==> src/rtl/keypad_pkg.sv <==
// ============================================================================
// Module  : keypad_pkg
// Brief   : Shared constants, scan FSM state type and helpers for the keypad scanner.
// Revision: 1.0
// ============================================================================
`default_nettype none

package keypad_pkg;

    localparam int         KEY_W  = 7;
    localparam logic [6:0] NO_KEY = 7'b0;

    localparam logic [3:0] ROW_D = 4'b1000;
    localparam logic [3:0] ROW_C = 4'b0100;
    localparam logic [3:0] ROW_B = 4'b0010;
    localparam logic [3:0] ROW_A = 4'b0001;

    typedef enum logic [1:0] {
        DWELL  = 2'd0,
        SAMPLE = 2'd1,
        EVAL   = 2'd2
    } scan_state_e;

    function automatic logic [1:0] col_count(input logic [2:0] cols);
        return {1'b0, cols[0]} + {1'b0, cols[1]} + {1'b0, cols[2]};
    endfunction

endpackage

`default_nettype wire

==> src/rtl/keypad_debounce.sv <==
// ============================================================================
// Module  : keypad_debounce
// Brief   : Multi-scan stability filter and key commit; auto-repeat when
//           KEYPAD_AUTOREPEAT_EN is defined.
// Revision: 1.0
// ============================================================================
`default_nettype none

module keypad_debounce
    import keypad_pkg::*;
#(
    parameter int DEBOUNCE_SCANS = 4,
    parameter int REPEAT_SCANS   = 32
) (
    input  logic             clk,
    input  logic             rst,
    input  logic             eval,
    input  logic [KEY_W-1:0] scan_code,
    input  logic             scan_amb,
    output logic [KEY_W-1:0] key,
    output logic             key_valid,
    output logic             key_held
);

    localparam int                STAB_W   = $clog2(DEBOUNCE_SCANS + 1);
    localparam logic [STAB_W-1:0] STAB_MAX = STAB_W'(DEBOUNCE_SCANS);

    if (DEBOUNCE_SCANS < 1) begin : g_bad_debounce
        $error("keypad_debounce: DEBOUNCE_SCANS must be >= 1");
    end
    if (REPEAT_SCANS < 1) begin : g_bad_repeat
        $error("keypad_debounce: REPEAT_SCANS must be >= 1");
    end

    logic [KEY_W-1:0]  cand_q, cand_d;
    logic [STAB_W-1:0] stab_q, stab_d;
    logic [KEY_W-1:0]  key_q, key_d;
    logic              held_q, held_d;
    logic              valid_q, valid_d;
    logic              commit;

    // Ambiguous scans are invisible here: candidate, counter and key all hold.
    always_comb begin
        cand_d = cand_q;
        stab_d = stab_q;
        key_d  = key_q;
        held_d = held_q;
        commit = 1'b0;
        if (eval && !scan_amb) begin
            if (scan_code == cand_q) begin
                if (stab_q != STAB_MAX) stab_d = stab_q + 1'b1;
            end else begin
                cand_d = scan_code;
                stab_d = STAB_W'(1);
            end
            if (stab_d == STAB_MAX) begin
                if (cand_d == NO_KEY) begin
                    key_d  = NO_KEY;
                    held_d = 1'b0;
                end else if (cand_d != key_q) begin
                    key_d  = cand_d;
                    held_d = 1'b1;
                    commit = 1'b1;
                end
            end
        end
    end

`ifdef KEYPAD_AUTOREPEAT_EN
    localparam int               REP_W    = $clog2(REPEAT_SCANS + 1);
    localparam logic [REP_W-1:0] REP_LAST = REP_W'(REPEAT_SCANS - 1);

    logic [REP_W-1:0] rep_q, rep_d;
    logic             rep_pulse;

    // Counts full scans since the last commit or repeat; restarts on any key change.
    always_comb begin
        rep_d     = rep_q;
        rep_pulse = 1'b0;
        if (key_d != key_q || !held_d) begin
            rep_d = '0;
        end else if (eval) begin
            if (rep_q == REP_LAST) begin
                rep_d     = '0;
                rep_pulse = 1'b1;
            end else begin
                rep_d = rep_q + 1'b1;
            end
        end
    end

    always_ff @(posedge clk) begin
        if (rst) rep_q <= '0;
        else     rep_q <= rep_d;
    end

    assign valid_d = commit | rep_pulse;
`else
    assign valid_d = commit;
`endif

    always_ff @(posedge clk) begin
        if (rst) begin
            cand_q  <= NO_KEY;
            stab_q  <= '0;
            key_q   <= NO_KEY;
            held_q  <= 1'b0;
            valid_q <= 1'b0;
        end else begin
            cand_q  <= cand_d;
            stab_q  <= stab_d;
            key_q   <= key_d;
            held_q  <= held_d;
            valid_q <= valid_d;
        end
    end

    assign key       = key_q;
    assign key_held  = held_q;
    assign key_valid = valid_q;

endmodule

`default_nettype wire

==> src/rtl/keypad_scanner.sv <==
// ============================================================================
// Module  : keypad_scanner
// Brief   : 4x3 matrix keypad row scanner with synchronized column sensing and
//           debounced key commit. Optional auto-repeat: KEYPAD_AUTOREPEAT_EN.
// Revision: 1.0
// ============================================================================
`default_nettype none

module keypad_scanner
    import keypad_pkg::*;
#(
    parameter int SCAN_DIV       = 50000,
    parameter int DEBOUNCE_SCANS = 4,
    parameter int REPEAT_SCANS   = 32
) (
    input  logic             clk,
    input  logic             rst,
    input  logic [2:0]       col_in,
    output logic [3:0]       row_out,
    output logic [KEY_W-1:0] key,
    output logic             key_valid,
    output logic             key_held
);

    localparam int               CNT_W      = $clog2(SCAN_DIV);
    localparam logic [CNT_W-1:0] CNT_RELOAD = CNT_W'(SCAN_DIV - 1);

    if (SCAN_DIV < 2) begin : g_bad_scan_div
        $error("keypad_scanner: SCAN_DIV must be >= 2");
    end

    scan_state_e      state_q, state_d;
    logic [CNT_W-1:0] cnt_q, cnt_d;
    logic [3:0]       row_q, row_d;
    logic [1:0]       hits_q, hits_d;
    logic [KEY_W-1:0] code_q, code_d;
    logic [2:0]       sync1_q, sync2_q;

    logic [1:0]       pop;
    logic [2:0]       hit_sum;

    assign pop     = col_count(sync2_q);
    assign hit_sum = {1'b0, hits_q} + {1'b0, pop};

    // hits saturates at 2: any second asserted column makes the scan ambiguous.
    always_comb begin
        state_d = state_q;
        cnt_d   = cnt_q;
        row_d   = row_q;
        hits_d  = hits_q;
        code_d  = code_q;
        unique case (state_q)
            DWELL: begin
                if (cnt_q == '0) state_d = SAMPLE;
                else             cnt_d   = cnt_q - 1'b1;
            end
            SAMPLE: begin
                if (hits_q == 2'd0 && pop == 2'd1) code_d = {row_q, sync2_q};
                hits_d = (hit_sum > 3'd2) ? 2'd2 : hit_sum[1:0];
                cnt_d  = CNT_RELOAD;
                if (row_q == ROW_A) begin
                    state_d = EVAL;
                end else begin
                    state_d = DWELL;
                    row_d   = row_q >> 1;
                end
            end
            EVAL: begin
                state_d = DWELL;
                row_d   = ROW_D;
                hits_d  = 2'd0;
                code_d  = NO_KEY;
            end
            default: begin
                state_d = DWELL;
                cnt_d   = CNT_RELOAD;
                row_d   = ROW_D;
            end
        endcase
    end

    always_ff @(posedge clk) begin
        if (rst) begin
            state_q <= DWELL;
            cnt_q   <= CNT_RELOAD;
            row_q   <= ROW_D;
            hits_q  <= 2'd0;
            code_q  <= NO_KEY;
            sync1_q <= 3'b000;
            sync2_q <= 3'b000;
        end else begin
            state_q <= state_d;
            cnt_q   <= cnt_d;
            row_q   <= row_d;
            hits_q  <= hits_d;
            code_q  <= code_d;
            sync1_q <= col_in;
            sync2_q <= sync1_q;
        end
    end

    assign row_out = row_q;

    keypad_debounce #(
        .DEBOUNCE_SCANS (DEBOUNCE_SCANS),
        .REPEAT_SCANS   (REPEAT_SCANS)
    ) u_debounce (
        .clk       (clk),
        .rst       (rst),
        .eval      (state_q == EVAL),
        .scan_code ((hits_q == 2'd1) ? code_q : NO_KEY),
        .scan_amb  (hits_q == 2'd2),
        .key       (key),
        .key_valid (key_valid),
        .key_held  (key_held)
    );

endmodule

`default_nettype wire

==> config.mk <==
export PLATFORM = asap7
export DESIGN_NAME = keypad_scanner
export DESIGN_NICKNAME = d
export VERILOG_FILES = /design/src/rtl/keypad_pkg.sv /design/src/rtl/keypad_debounce.sv /design/src/rtl/keypad_scanner.sv
export SDC_FILE = /design/constraint.sdc
export NUM_CORES = 1
export LEC_CHECK = 0
export BUFFER_PORTS_ARGS = -buffer_cell BUFx4_ASAP7_75t_R
export CAP_MARGIN = 10
export CORE_AREA = 1 1 8.3 15.6
export CORNER = TC
export DETAILED_ROUTE_END_ITERATION = 10
export DIE_AREA = 0 0 9.3 16.6
export PLACE_DENSITY = 0.62
export SLEW_MARGIN = 40
export SYNTH_ARGS = -nofsm -noshare
export SYNTH_HDL_FRONTEND = slang
export SYNTH_SLANG_ARGS = --single-unit
==> constraint.sdc <==
# times in ps, capacitances in fF
create_clock -name clk -period 355 [get_ports clk]
set_input_delay 71 -clock clk [delete_from_list [all_inputs] [get_ports clk]]
set_output_delay 71 -clock clk [all_outputs]
set_load 2 [all_outputs]
After elaboration in Yosys (flattened, before gate mapping):

Cells that the tools add are included.

* flip-flop bits (word level): 56
* output and inout bits: 13
* input bits: 5

* reduce and logical (&&, ||, !) cells: 14
* equal/unequal tests: 14
* muxes and demuxes: 22
* add/subtract/negate cells: 5
* magnitude comparators: 1
* bitwise operators: 4

Operator list (number)
* two-way mux 7 bit: 6
* one-hot mux 16 bit (2 select lines): 1
* logical NOT 16 bit: 1
* two-way mux 16 bit: 1
* subtractor 16 x 1 -> 16 bit (second input constant): 1
* one-hot mux 7 bit (2 select lines): 1
* two-way mux 3 bit: 3
* != test 2 bit (second input constant): 4
* one-hot mux 2 bit (2 select lines): 2
* one-hot mux 4 bit (2 select lines): 1
* == test 7 bit: 1
* logical NOT 7 bit: 1
* != test 7 bit: 1
* == test 2 x 1 -> 1 bit (second input constant): 3
* two-way mux 2 bit: 3
* AND reduction 2 bit: 3
* == test 2 bit (second input constant): 2
* == test 4 x 1 -> 1 bit (second input constant): 1
* logical NOT 2 bit: 2
* two-way mux 4 bit: 1
* inverter 1 bit: 4
* nonzero test 2 bit: 2
* OR reduction 4 bit: 1
* adder 2 x 2 -> 3 bit: 1
* 10 further kinds: 13

Longest topological paths before layout:

Gate-level depths: netlist (run 1).

* word-level depth: 8
* gate-level depth with buffers: 8
* gate-level depth less buffers: 6

Cells and area by module:

A second synthesis (run 1) with hierarchy kept.

* cells, all modules: 314
* area, all modules: 41.684 um^2

By module, submodules not included
* keypad_scanner: area each 25.705 um^2, times used 1, cells each 194
* keypad_debounce: area each 15.980 um^2, times used 1, cells each 120

Worst setup path before layout (run 1):

Ideal clock, no wire load.

* path type: register to register
* from: register hits_q[1]
* to: register u_debounce.key_q[4], in the netlist u_debounce.key[4]
* data required time: 333.4 ps
* slack: 23.9 ps
* stages on the path, launching flop included: 9
* period minus slack after synthesis: 331.1 ps
* setup time: 21.6 ps
* buffers on the path: 2
* data arrival time: 309.4 ps
* path through: DFFHQNx1 -> INVx2 -> BUFx3 -> OR4x1 -> AO32x1 -> OR4x1 -> BUFx6f -> OR5x1 -> AOI21x1

* word-level cells in the longest chain between the ends: 8
* elaborated cells on any way between the ends: 17
* classes of those cells: eq/ne: 5; mux: 7; reduce/logical: 5

RTL lines
* start: declaration: line keypad_scanner.sv:35 `logic [1:0] hits_q, hits_d;`
* start signal: assignment: line keypad_scanner.sv:95 `hits_q <= hits_d;`
* == test 2 x 1 -> 1 bit: line keypad_scanner.sv:111 `.scan_code ((hits_q == 2'd1) ? code_q : NO_KEY),`
* two-way mux 7 bit: line keypad_scanner.sv:111
* == test 7 bit: line keypad_debounce.sv:50 `if (scan_code == cand_q) begin`
* two-way mux 7 bit: line keypad_debounce.sv:50
* two-way mux 7 bit: line keypad_debounce.sv:49 `if (eval && !scan_amb) begin`
* != test 7 bit or logical NOT 7 bit (tied branches): line keypad_debounce.sv:60, keypad_debounce.sv:57
* nonzero test 2 bit (no line)
* AND reduction 3 bit (no line)
* end signal: assignment: line keypad_debounce.sv:112 `key_q <= key_d;`
* end: declaration: line keypad_debounce.sv:37 `logic [KEY_W-1:0] key_q, key_d;`

Parallel ways exist; a longest one is shown, timed or not. The select of a mux whose other input is x is not followed.
A chain may end at the register's enable or synchronous reset.

Final worst setup path (run 1):

* from: register hits_q[0]
* to: register u_debounce.key_q[5], in the netlist u_debounce.key[5]

Same word-level chain as after synthesis.

==> flow_summary.toml, run 1 <==
[outcome]
outcome = "finished, final reports clean"

[setup_path]
setup.worst_path.start = "hits_q[0]"
required_ps = 414
crit_end = "u_debounce.key[5]"
cpMaxStageDelayCell = "DFFHQNx1"
max_stage_delay_ps = 79
path_class = "register to register"
cp.arrival_ps = 403
ff2ff_setup_slack_ps = 10
regToRegEndpoint = "u_debounce.key[5]"
path_cells = "BUFx6f > OR5x1 > AO32x1 > OR4x1 > BUFx3 > OA211x2 > AO21x1"
reg2reg_from = "hits_q[0]"
path_buf_inv = 2
cp_num_cells = 7
worstRegToRegCells = 7
crit_fanout = 8
crit_family = "simple AND/OR/NAND/NOR gates"
worstSetupEndpointType = "register"
startpoint_type = "register"

[cts]
cts_max_path_buffers = 2
post-cts-setup-buffer-count = 0
cts_resized = 0
htree_levels = 2
cts_tree = "done"
cts.sinks = 56
cts_root_buf = "BUFx4"
clkTransAtPathRegs_ps = 33
cts_buffers = 5
cts.hold.buffers_added = 0
clk_latency_ps = 61

[synthesis]
synth_area_per_cell_um2 = 0.128
synth_seq_cells = 56
synth_warnings = 1
mappedNetlistArea_um2 = 45.7
async_reset_ff_frac = 0
synth_cell_type_count = 35
ys.flop_type = "DFFHQNx1"
syn_nets = 361
ys_seq_area_frac = 0.357
syn_inst = 356

[sta]
max_slew.worst_pin.slew_ps = 82.3
fin_ws_ps = 10.4
rsz0062_at_grt = "false"
hold_viol = 0
setup_viol = 0
skew_ps = 4.54
tns_ps = 0
period_share = 0.971
relSlewSlack = 0.743
drv_slew = 0
fmax_mhz = 2900
timing.final.crit_period_ps = 345

[global_route]
grt_pass1_vias = 3105
grt_pass1_wl_um = 1440
grt_start_max_net_pins = 32
track_usage = 0.0734
grt_overflow_total = 0

[place]
dp_cells = 474
io_buffers = 17
hpwl_um = 706
post-place-ws_ps = 13.4
gp_congestion = 0.577

[route]
vias_per_cell = 6.60
wire_per_inst_um = 1.89
drc = 0
drt_first_pass_iters = 4
dr.first_iter.drc_count = 51
ant_nets = 0
routed_wl_um = 909
vias = 3180

[die]
ioPinCount = 18
die_w_um = 9.30
core_um2 = 104
die_area_um2 = 154
die-height_um = 16.6
start_util = 0.441
rows = 53

[job]
max-cap-violations = 0

[min_path]
holdCritPathClass = "input port to register"
hold_path_startpoint = "col_in[0]"

[finish]
mostFrequentLayoutCell = "DFFHQNx1"
drive_gt1_frac = 0.359
fin_nets = 380
area_delta_synth_final_pct = 11.9
fillers = 552
num_antenna_cells = 0
final_cell_mix = "DFFHQNx1 (56), INVx1 (35), AND2x2 (32), NAND2x1 (25), BUFx4 (22)"
final_cells = 482

[power]
cellLeakagePower_nw = 51.1
peakVddDrop_v = 0.00203
pwr_density_cell_mw_per_mm2 = 6180
logic make-up after synthesis:
logic type / after synthesis / share of synthesized area
XOR/XNOR: 14 / 0.0495
adder cells (fa/ha/maj): 1 / 0.00287
AO/OA/AOI/OAI: 82 / 0.217
flip-flops: 56 / 0.357
buffers and inverters: 56 / 0.0718
AND/OR/NAND/NOR: 147 / 0.301
synthesized netlist by cell type (3+ instances only):
cell / n / area, um2
AND2x2: 32 / 2.80
AND3x1: 21 / 1.84
AND4x1: 12 / 1.22
AND5x1: 7 / 0.816
AO21x1: 15 / 1.31
AO31x2: 4 / 0.933
AO32x1: 4 / 0.467
AOI21x1: 3 / 0.350
BUFx2: 13 / 0.948
BUFx3: 3 / 0.262
BUFx6f: 3 / 0.437
DFFHQNx1: 56 / 16.3
INVx1: 36 / 1.57
NAND2x1: 25 / 2.19
NOR2x1: 18 / 1.57
OA211x2: 18 / 2.10
OA21x2: 16 / 1.63
OAI21x1: 8 / 0.933
OAI22x1: 7 / 1.02
OR2x2: 6 / 0.525
OR3x1: 13 / 1.14
OR4x1: 6 / 0.612
OR5x1: 5 / 0.583
XNOR2x2: 11 / 1.76
report_power, final:
part | switching, mW | internal [mW] | leakage [nW] | total (mW)
registers | 0.00269 | 0.188 | 12.3 | 0.191
clock network | 0.0637 | 0.0448 | 1.19 | 0.108
logic | 0.00828 | 0.00823 | 37.6 | 0.0165
total | 0.0747 | 0.241 | 51.1 | 0.316
area by class of cell:
| type | count | area [um2] | share of cell area |
|---|---|---|---|
| Tap cell | 106 | 3.09 | 0.0605 |
| Inverter | 37 | 1.65 | 0.0322 |
| Timing Repair Buffer | 31 | 3.02 | 0.0591 |
| Multi-Input combinational cell | 244 | 26.1 | 0.510 |
| Clock inverter | 1 | 0.117 | 0.00228 |
| Clock buffer | 7 | 0.831 | 0.0163 |
| Sequential cell | 56 | 16.3 | 0.320 |
how the worst min path moves through the flow:
stage / to / slack (ps) / depth (start not counted)
5_1_grt: sync1_q[0] / 26 / 2
6_report: sync1_q[0] / 32 / 2
3_5_place_dp: sync2_q[2] / 49 / 1
3_3_place_gp: sync2_q[2] / 49 / 1
2_1_floorplan: sync2_q[0] / 49 / 1
4_1_cts: sync1_q[0] / 30 / 2
layer usage:
metal  routed length (um)  vias up  GRT usage
M1                      -     1289          -
M2                    282     1764      0.117
M3                    563      107      0.191
M4                     34       20     0.0124
M5                     29        0     0.0260
M6                      0        0          0
M7                      0        -          0
per-stage QoR:
| stage | utilization | total power [mW] | hold slack (ps) | cell area, um2 |
|---|---|---|---|---|
| CTS | 0.493 | 0.318 | 30.0 | 51.1 |
| detailed placement | 0.484 | 0.216 | 49.4 | 50.1 |
| global route | 0.494 | 0.323 | 25.9 | 51.1 |
| floorplan | - | 0.212 | 48.9 | 45.7 |
| global placement | 0.484 | 0.216 | 49.2 | 50.1 |
| finish | 0.494 | 0.316 | 31.6 | 51.1 |
sequential cells by signal, summed over array words and instances (netlist names), 3 cells and up:
signal             count
u_debounce.cand_q      7
u_debounce.stab_q      3
sync2_q                3
cnt_q                 16
sync1_q                3
u_debounce.key         7
code_q                 7
row_out                4
No activity file was read; power rests on OpenSTA's default activity.
==> inputs of run 2 (changes only) <==
==> constraint.sdc (replaced) <==
# times in ps, capacitances in fF
create_clock -name clk -period 420 [get_ports clk]
set_input_delay 84 -clock clk [delete_from_list [all_inputs] [get_ports clk]]
set_output_delay 84 -clock clk [all_outputs]
set_load 2 [all_outputs]
==> flow_summary.toml, run 2 (synthesized netlist as in run 1, its figures left out) <==
[setup_path]
worstSetupEndpointType = "register"
required_ps = 468
path_class = "register to register"
startpoint_type = "register"
crit_fanout = 12
cp.arrival_ps = 408

[sta]
fmax_mhz = 2780
timing.final.crit_period_ps = 360
hold_viol = 0
rsz0062_at_grt = "false"
skew_ps = 4.59
relSlewSlack = 0.681
tns_ps = 0
drv_slew = 0
period_share = 0.857
max_slew.worst_pin.slew_ps = 102
fin_ws_ps = 60.2
setup_viol = 0

[power]
power.total_mw = 0.254
pwr_density_cell_mw_per_mm2 = 5060
cellLeakagePower_nw = 49.2
peakVddDrop_v = 0.00128

[cts]
cts.sinks = 56
clk_latency_ps = 60
cts_resized = 0
cts_tree = "done"
post-cts-setup-buffer-count = 0
htree_levels = 2
cts_max_path_buffers = 2
clkTransAtPathRegs_ps = 30
cts.hold.buffers_added = 0
cts_root_buf = "BUFx4"
cts_buffers = 5

[route]
wl_m3_um = 541
dr.max_layer_used = "M5"
vias = 3096
vias_per_cell = 6.53
ant_nets = 0
dr.first_iter.drc_count = 61
routed_wl_um = 871
wl_m4_um = 31
wire_per_inst_um = 1.84
drt_first_pass_iters = 4
drc = 0
wl_m2_um = 272

[finish]
seqCellArea_um2 = 16.3
area_delta_synth_final_pct = 9.93
mostFrequentLayoutCell = "DFFHQNx1"
final_cell_mix = "DFFHQNx1 (56), INVx1 (36), AND2x2 (32), NAND2x1 (25), BUFx4 (22)"
fillers = 577
multi_input_area_um2 = 26.1
fin_nets = 373
largest_register = "cnt_q"
drive_gt1_frac = 0.342
largest_reg_flops = 16
num_antenna_cells = 0

[place]
hpwl_um = 673
gp_congestion = 0.552
post-place-ws_ps = 61.6
io_buffers = 17

[die]
die-height_um = 16.6
rows = 53
ioPinCount = 18
start_util = 0.441
die_area_um2 = 154
die_w_um = 9.30
core_um2 = 104

[min_path]
holdCritPathClass = "input port to register"

[job]
max-cap-violations = 0

[global_route]
grt_pass1_vias = 3020
grt_pass1_wl_um = 1400
track_usage = 0.0699
grt_overflow_total = 0
grt_start_max_net_pins = 19

[outcome]
outcome = "finished, final reports clean"
## run 2: changes by cell type in the layout (fill, tap and decap cells not counted)
cell	change
BUFx4f	+1
INVx6	-1
BUFx10	-1
BUFx6f	-1
INVx1	+1
BUFx3	-6
INVx2	-1
## run 2: per-stage QoR
stage          std cells   util  cell area, um2  hold slack (ps)
6_report             474  0.485            50.2             47.9
5_1_grt              474  0.485            50.2             44.7
4_1_cts              474  0.485            50.2             46.2
3_5_place_dp         467  0.478            49.5             49.8
3_3_place_gp         467  0.478            49.5             49.5
2_1_floorplan        356      -            45.7             48.9
## run 2: area by class of cell
cell class              instances  share of cell area
clock buffers                   7              0.0148
inverters                      37              0.0325
multi-input cells             244               0.519
flip-flops and latches         56               0.325
well taps                     106              0.0616
repair buffers                 24              0.0467
## run 2: worst max-delay path: stages (launching register included)
cell and delay, ps:
DFFHQNx1 57, INVx1 53, OA211x2 74, OAI21x1 22, OR4x1 70, OR5x1 57
AOI21x1 14
## run 2: final timing paths
check / slack [ps] / to / cells past startpoint / from
hold / removal: 48 / sync1_q[2] / 2 / col_in[2]
hold reg to reg: 49 / sync2_q[2] / 1 / sync1_q[2]
setup reg to reg: 60 / u_debounce.key[4] / 6 / hits_q[0]
setup / recovery: 60 / u_debounce.key[4] / 6 / hits_q[0]
## run 2: report_power, final
| group | internal [mW] | switching [mW] | leakage [nW] |
|---|---|---|---|
| clock | 0.0305 | 0.0489 | 0.870 |
| sequential | 0.159 | 0.00275 | 12.3 |
| combinational | 0.00635 | 0.00635 | 36.1 |
| total | 0.196 | 0.0580 | 49.2 |
## run 2: routing by layer
layer | up-vias | track usage
M1 | 1274 | -
M2 | 1708 | 0.116
M3 | 95 | 0.180
M4 | 19 | 0.0124
M5 | 0 | 0.0221
M6 | 0 | 0
M7 | - | 0
==> inputs of run 3 (changes only) <==
--- a/config.mk
+++ b/config.mk
@@ -5,13 +5,15 @@
 export SDC_FILE = /design/constraint.sdc
 export NUM_CORES = 1
 export LEC_CHECK = 0
+export ABC_AREA = 1
 export BUFFER_PORTS_ARGS = -buffer_cell BUFx4_ASAP7_75t_R
 export CAP_MARGIN = 10
-export CORE_AREA = 1 1 8.3 15.6
+export CORE_AREA = 1 1 8.5 16.1
 export CORNER = TC
 export DETAILED_ROUTE_END_ITERATION = 10
-export DIE_AREA = 0 0 9.3 16.6
-export PLACE_DENSITY = 0.62
+export DIE_AREA = 0 0 9.5 17.1
+export PLACE_DENSITY = 0.63
+export REMOVE_ABC_BUFFERS = 1
 export SLEW_MARGIN = 40
 export SYNTH_ARGS = -nofsm -noshare
 export SYNTH_HDL_FRONTEND = slang
==> flow_summary.toml, run 3 <==
[synthesis]
yosysTopAreaCell = "DFFHQNx1"
mappedNetlistArea_um2 = 49.0
synth_most_common_cell = "DFFHQNx1"
synth_area_leaders = "DFFHQNx1 (33%), XOR2x2 (7.2%), AOI21x1 (6.0%)"
synth_cell_type_count = 38
synth_warnings = 1
synth_top_area_share = 0.334
async_reset_ff_frac = 0
synth_seq_cells = 56
synth_area_per_cell_um2 = 0.131
synth_top_cells_by_count = "DFFHQNx1 (56), INVx1 (46), NOR2x1 (29)"
ys_seq_area_frac = 0.334
ys.flop_type = "DFFHQNx1"
syn_inst = 373

[setup_path]
startpoint_type = "register"
max_stage_delay_ps = 101
crit_family = "simple AND/OR/NAND/NOR gates"
cpMaxStageDelayCell = "DFFHQNx1"
crit_fanout = 8
required_ps = 466
worstSetupEndpointType = "register"
cp.arrival_ps = 408
path_class = "register to register"
ff2ff_setup_slack_ps = 58
cp_common_cell = "NAND2x2"
path_buf_inv = 0
path_cells = "NOR3x1 > XOR2x2 > NAND2x1 > NOR2x2 > NAND2x2 > NOR3x2 > NAND2x2 > OAI21x1 > AOI21x1"

[power]
pwr_density_cell_mw_per_mm2 = 4600
p_comb_frac = 0.053
cellLeakagePower_nw = 52.2
switching_share = 0.239
p_int_mw = 0.187
p_sw_mw = 0.0588
peakVddDrop_v = 0.00180
clkPwrFrac = 0.301
pwr-share-seq = 0.645

[route]
vias_per_cell = 5.84
drt_first_pass_iters = 2
vias = 2910
ant_nets = 0
wire_per_inst_um = 1.66
drc = 0
dr.first_iter.drc_count = 42
routed_wl_um = 827

[place]
gp_congestion = 0.521
io_buffers = 17
hpwl_um = 661

[finish]
area_delta_synth_final_pct = 9.35
mostFrequentLayoutCell = "DFFHQNx1"
largest_register = "cnt_q"
fin_nets = 393
final_cell_mix = "DFFHQNx1 (56), INVx1 (46), NOR2x1 (29), AO21x1 (27), AOI21x1 (25)"
num_antenna_cells = 0
fin_util = 0.484
drive_gt1_frac = 0.304
largest_reg_flops = 16

[global_route]
grt_pass1_vias = 2916
busiest_layer = "M3"
grt_overflow_total = 0
grtUsagem2 = 0.106
grt_pass1_wl_um = 1370
grtUsagem4 = 0.00973
m3_usage = 0.174
grt_start_max_net_pins = 25
track_usage = 0.0661

[die]
die_w_um = 9.50
die-height_um = 17.1
die_area_um2 = 162
rows = 55
core_um2 = 111
start_util = 0.442
ioPinCount = 18

[sta]
max_slew.worst_pin.slew_ps = 109
setup_viol = 0
relSlewSlack = 0.660
tns_ps = 0
timing.final.crit_period_ps = 362
drv_slew = 0
period_share = 0.862
hold_viol = 0
rsz0062_at_grt = "false"
fmax_mhz = 2760
skew_ps = 4.63

[cts]
post-cts-setup-buffer-count = 0
clk_latency_ps = 60
cts_max_path_buffers = 2
clkTransAtPathRegs_ps = 29
cts.hold.buffers_added = 0
cts_buffers = 5
htree_levels = 2
cts.sinks = 56
cts_root_buf = "BUFx4"
cts_resized = 0
cts_tree = "done"

[min_path]
holdCritPathClass = "input port to register"

[job]
max-cap-violations = 0

[outcome]
outcome = "finished, final reports clean"
==> run 3: final timing paths <==
kind,startpoint,end,depth (start not counted)
worst min-delay path,col_in[1],sync1_q[1],2
worst max register to register,hits_q[0],u_debounce.key[4],9
worst min register to register,sync1_q[1],sync2_q[1],1
worst max-delay path,hits_q[0],u_debounce.key[4],9
==> run 3: area by class of cell <==
| type | count | area [um2] |
|---|---|---|
| well taps | 110 | 3.21 |
| clock buffers | 5 | 0.510 |
| fillers | 598 | 57.1 |
| multi-input cells | 252 | 28.7 |
| flip-flops and latches | 56 | 16.3 |
| inverters | 52 | 2.54 |
| repair buffers | 21 | 2.08 |
| clock inverters | 2 | 0.146 |
==> run 3: worst register-to-register path, stage by stage (launching register included) <==
cell	delay [ps]
DFFHQNx1	101
NOR3x1	63
XOR2x2	48
NAND2x1	20
NOR2x2	17
NAND2x2	20
NOR3x2	17
NAND2x2	29
OAI21x1	21
AOI21x1	13
==> run 3: metal layers <==
layer	wire, um	part of all wire	vias to the layer above
M2	250	0.30	1628
M3	540	0.65	43
M7	0	0	-
M1	-	-	1222
M5	21	0.025	0
M6	0	0	0
M4	14	0.017	17
==> run 3: logic make-up (layout without fill, tap and decap cells) <==
logic type,Yosys count,after routing,synth area share
buffers and inverters,65,80,0.0798
DFF,56,56,0.334
AOI/OAI and AO/OA,83,83,0.180
and+or+nand+nor,145,145,0.328
xor gates and xnor gates,24,24,0.0786
==> run 3: per-stage QoR <==
step,hold WS (ps),power (mW),setup WS [ps],area (um2),cells
detailed placement,49.8,0.179,58.9,52.9,491
finish,48.1,0.246,57.8,53.5,498
global placement,49.7,0.179,61.6,52.9,491
floorplan,47.7,0.175,62.2,47.6,360
global route,43.8,0.253,41.2,53.5,498
CTS,45.7,0.248,55.4,53.5,498
==> run 3: power groups by stage <==
stage | combinational [mW] | sequential [mW] | clock, mW
2_1_floorplan | 0.00943 | 0.166 | 0
3_5_place_dp | 0.0133 | 0.166 | 0
3_3_place_gp | 0.0133 | 0.166 | 0
5_1_grt | 0.0139 | 0.159 | 0.0798
6_report | 0.0131 | 0.159 | 0.0741
4_1_cts | 0.0133 | 0.159 | 0.0759
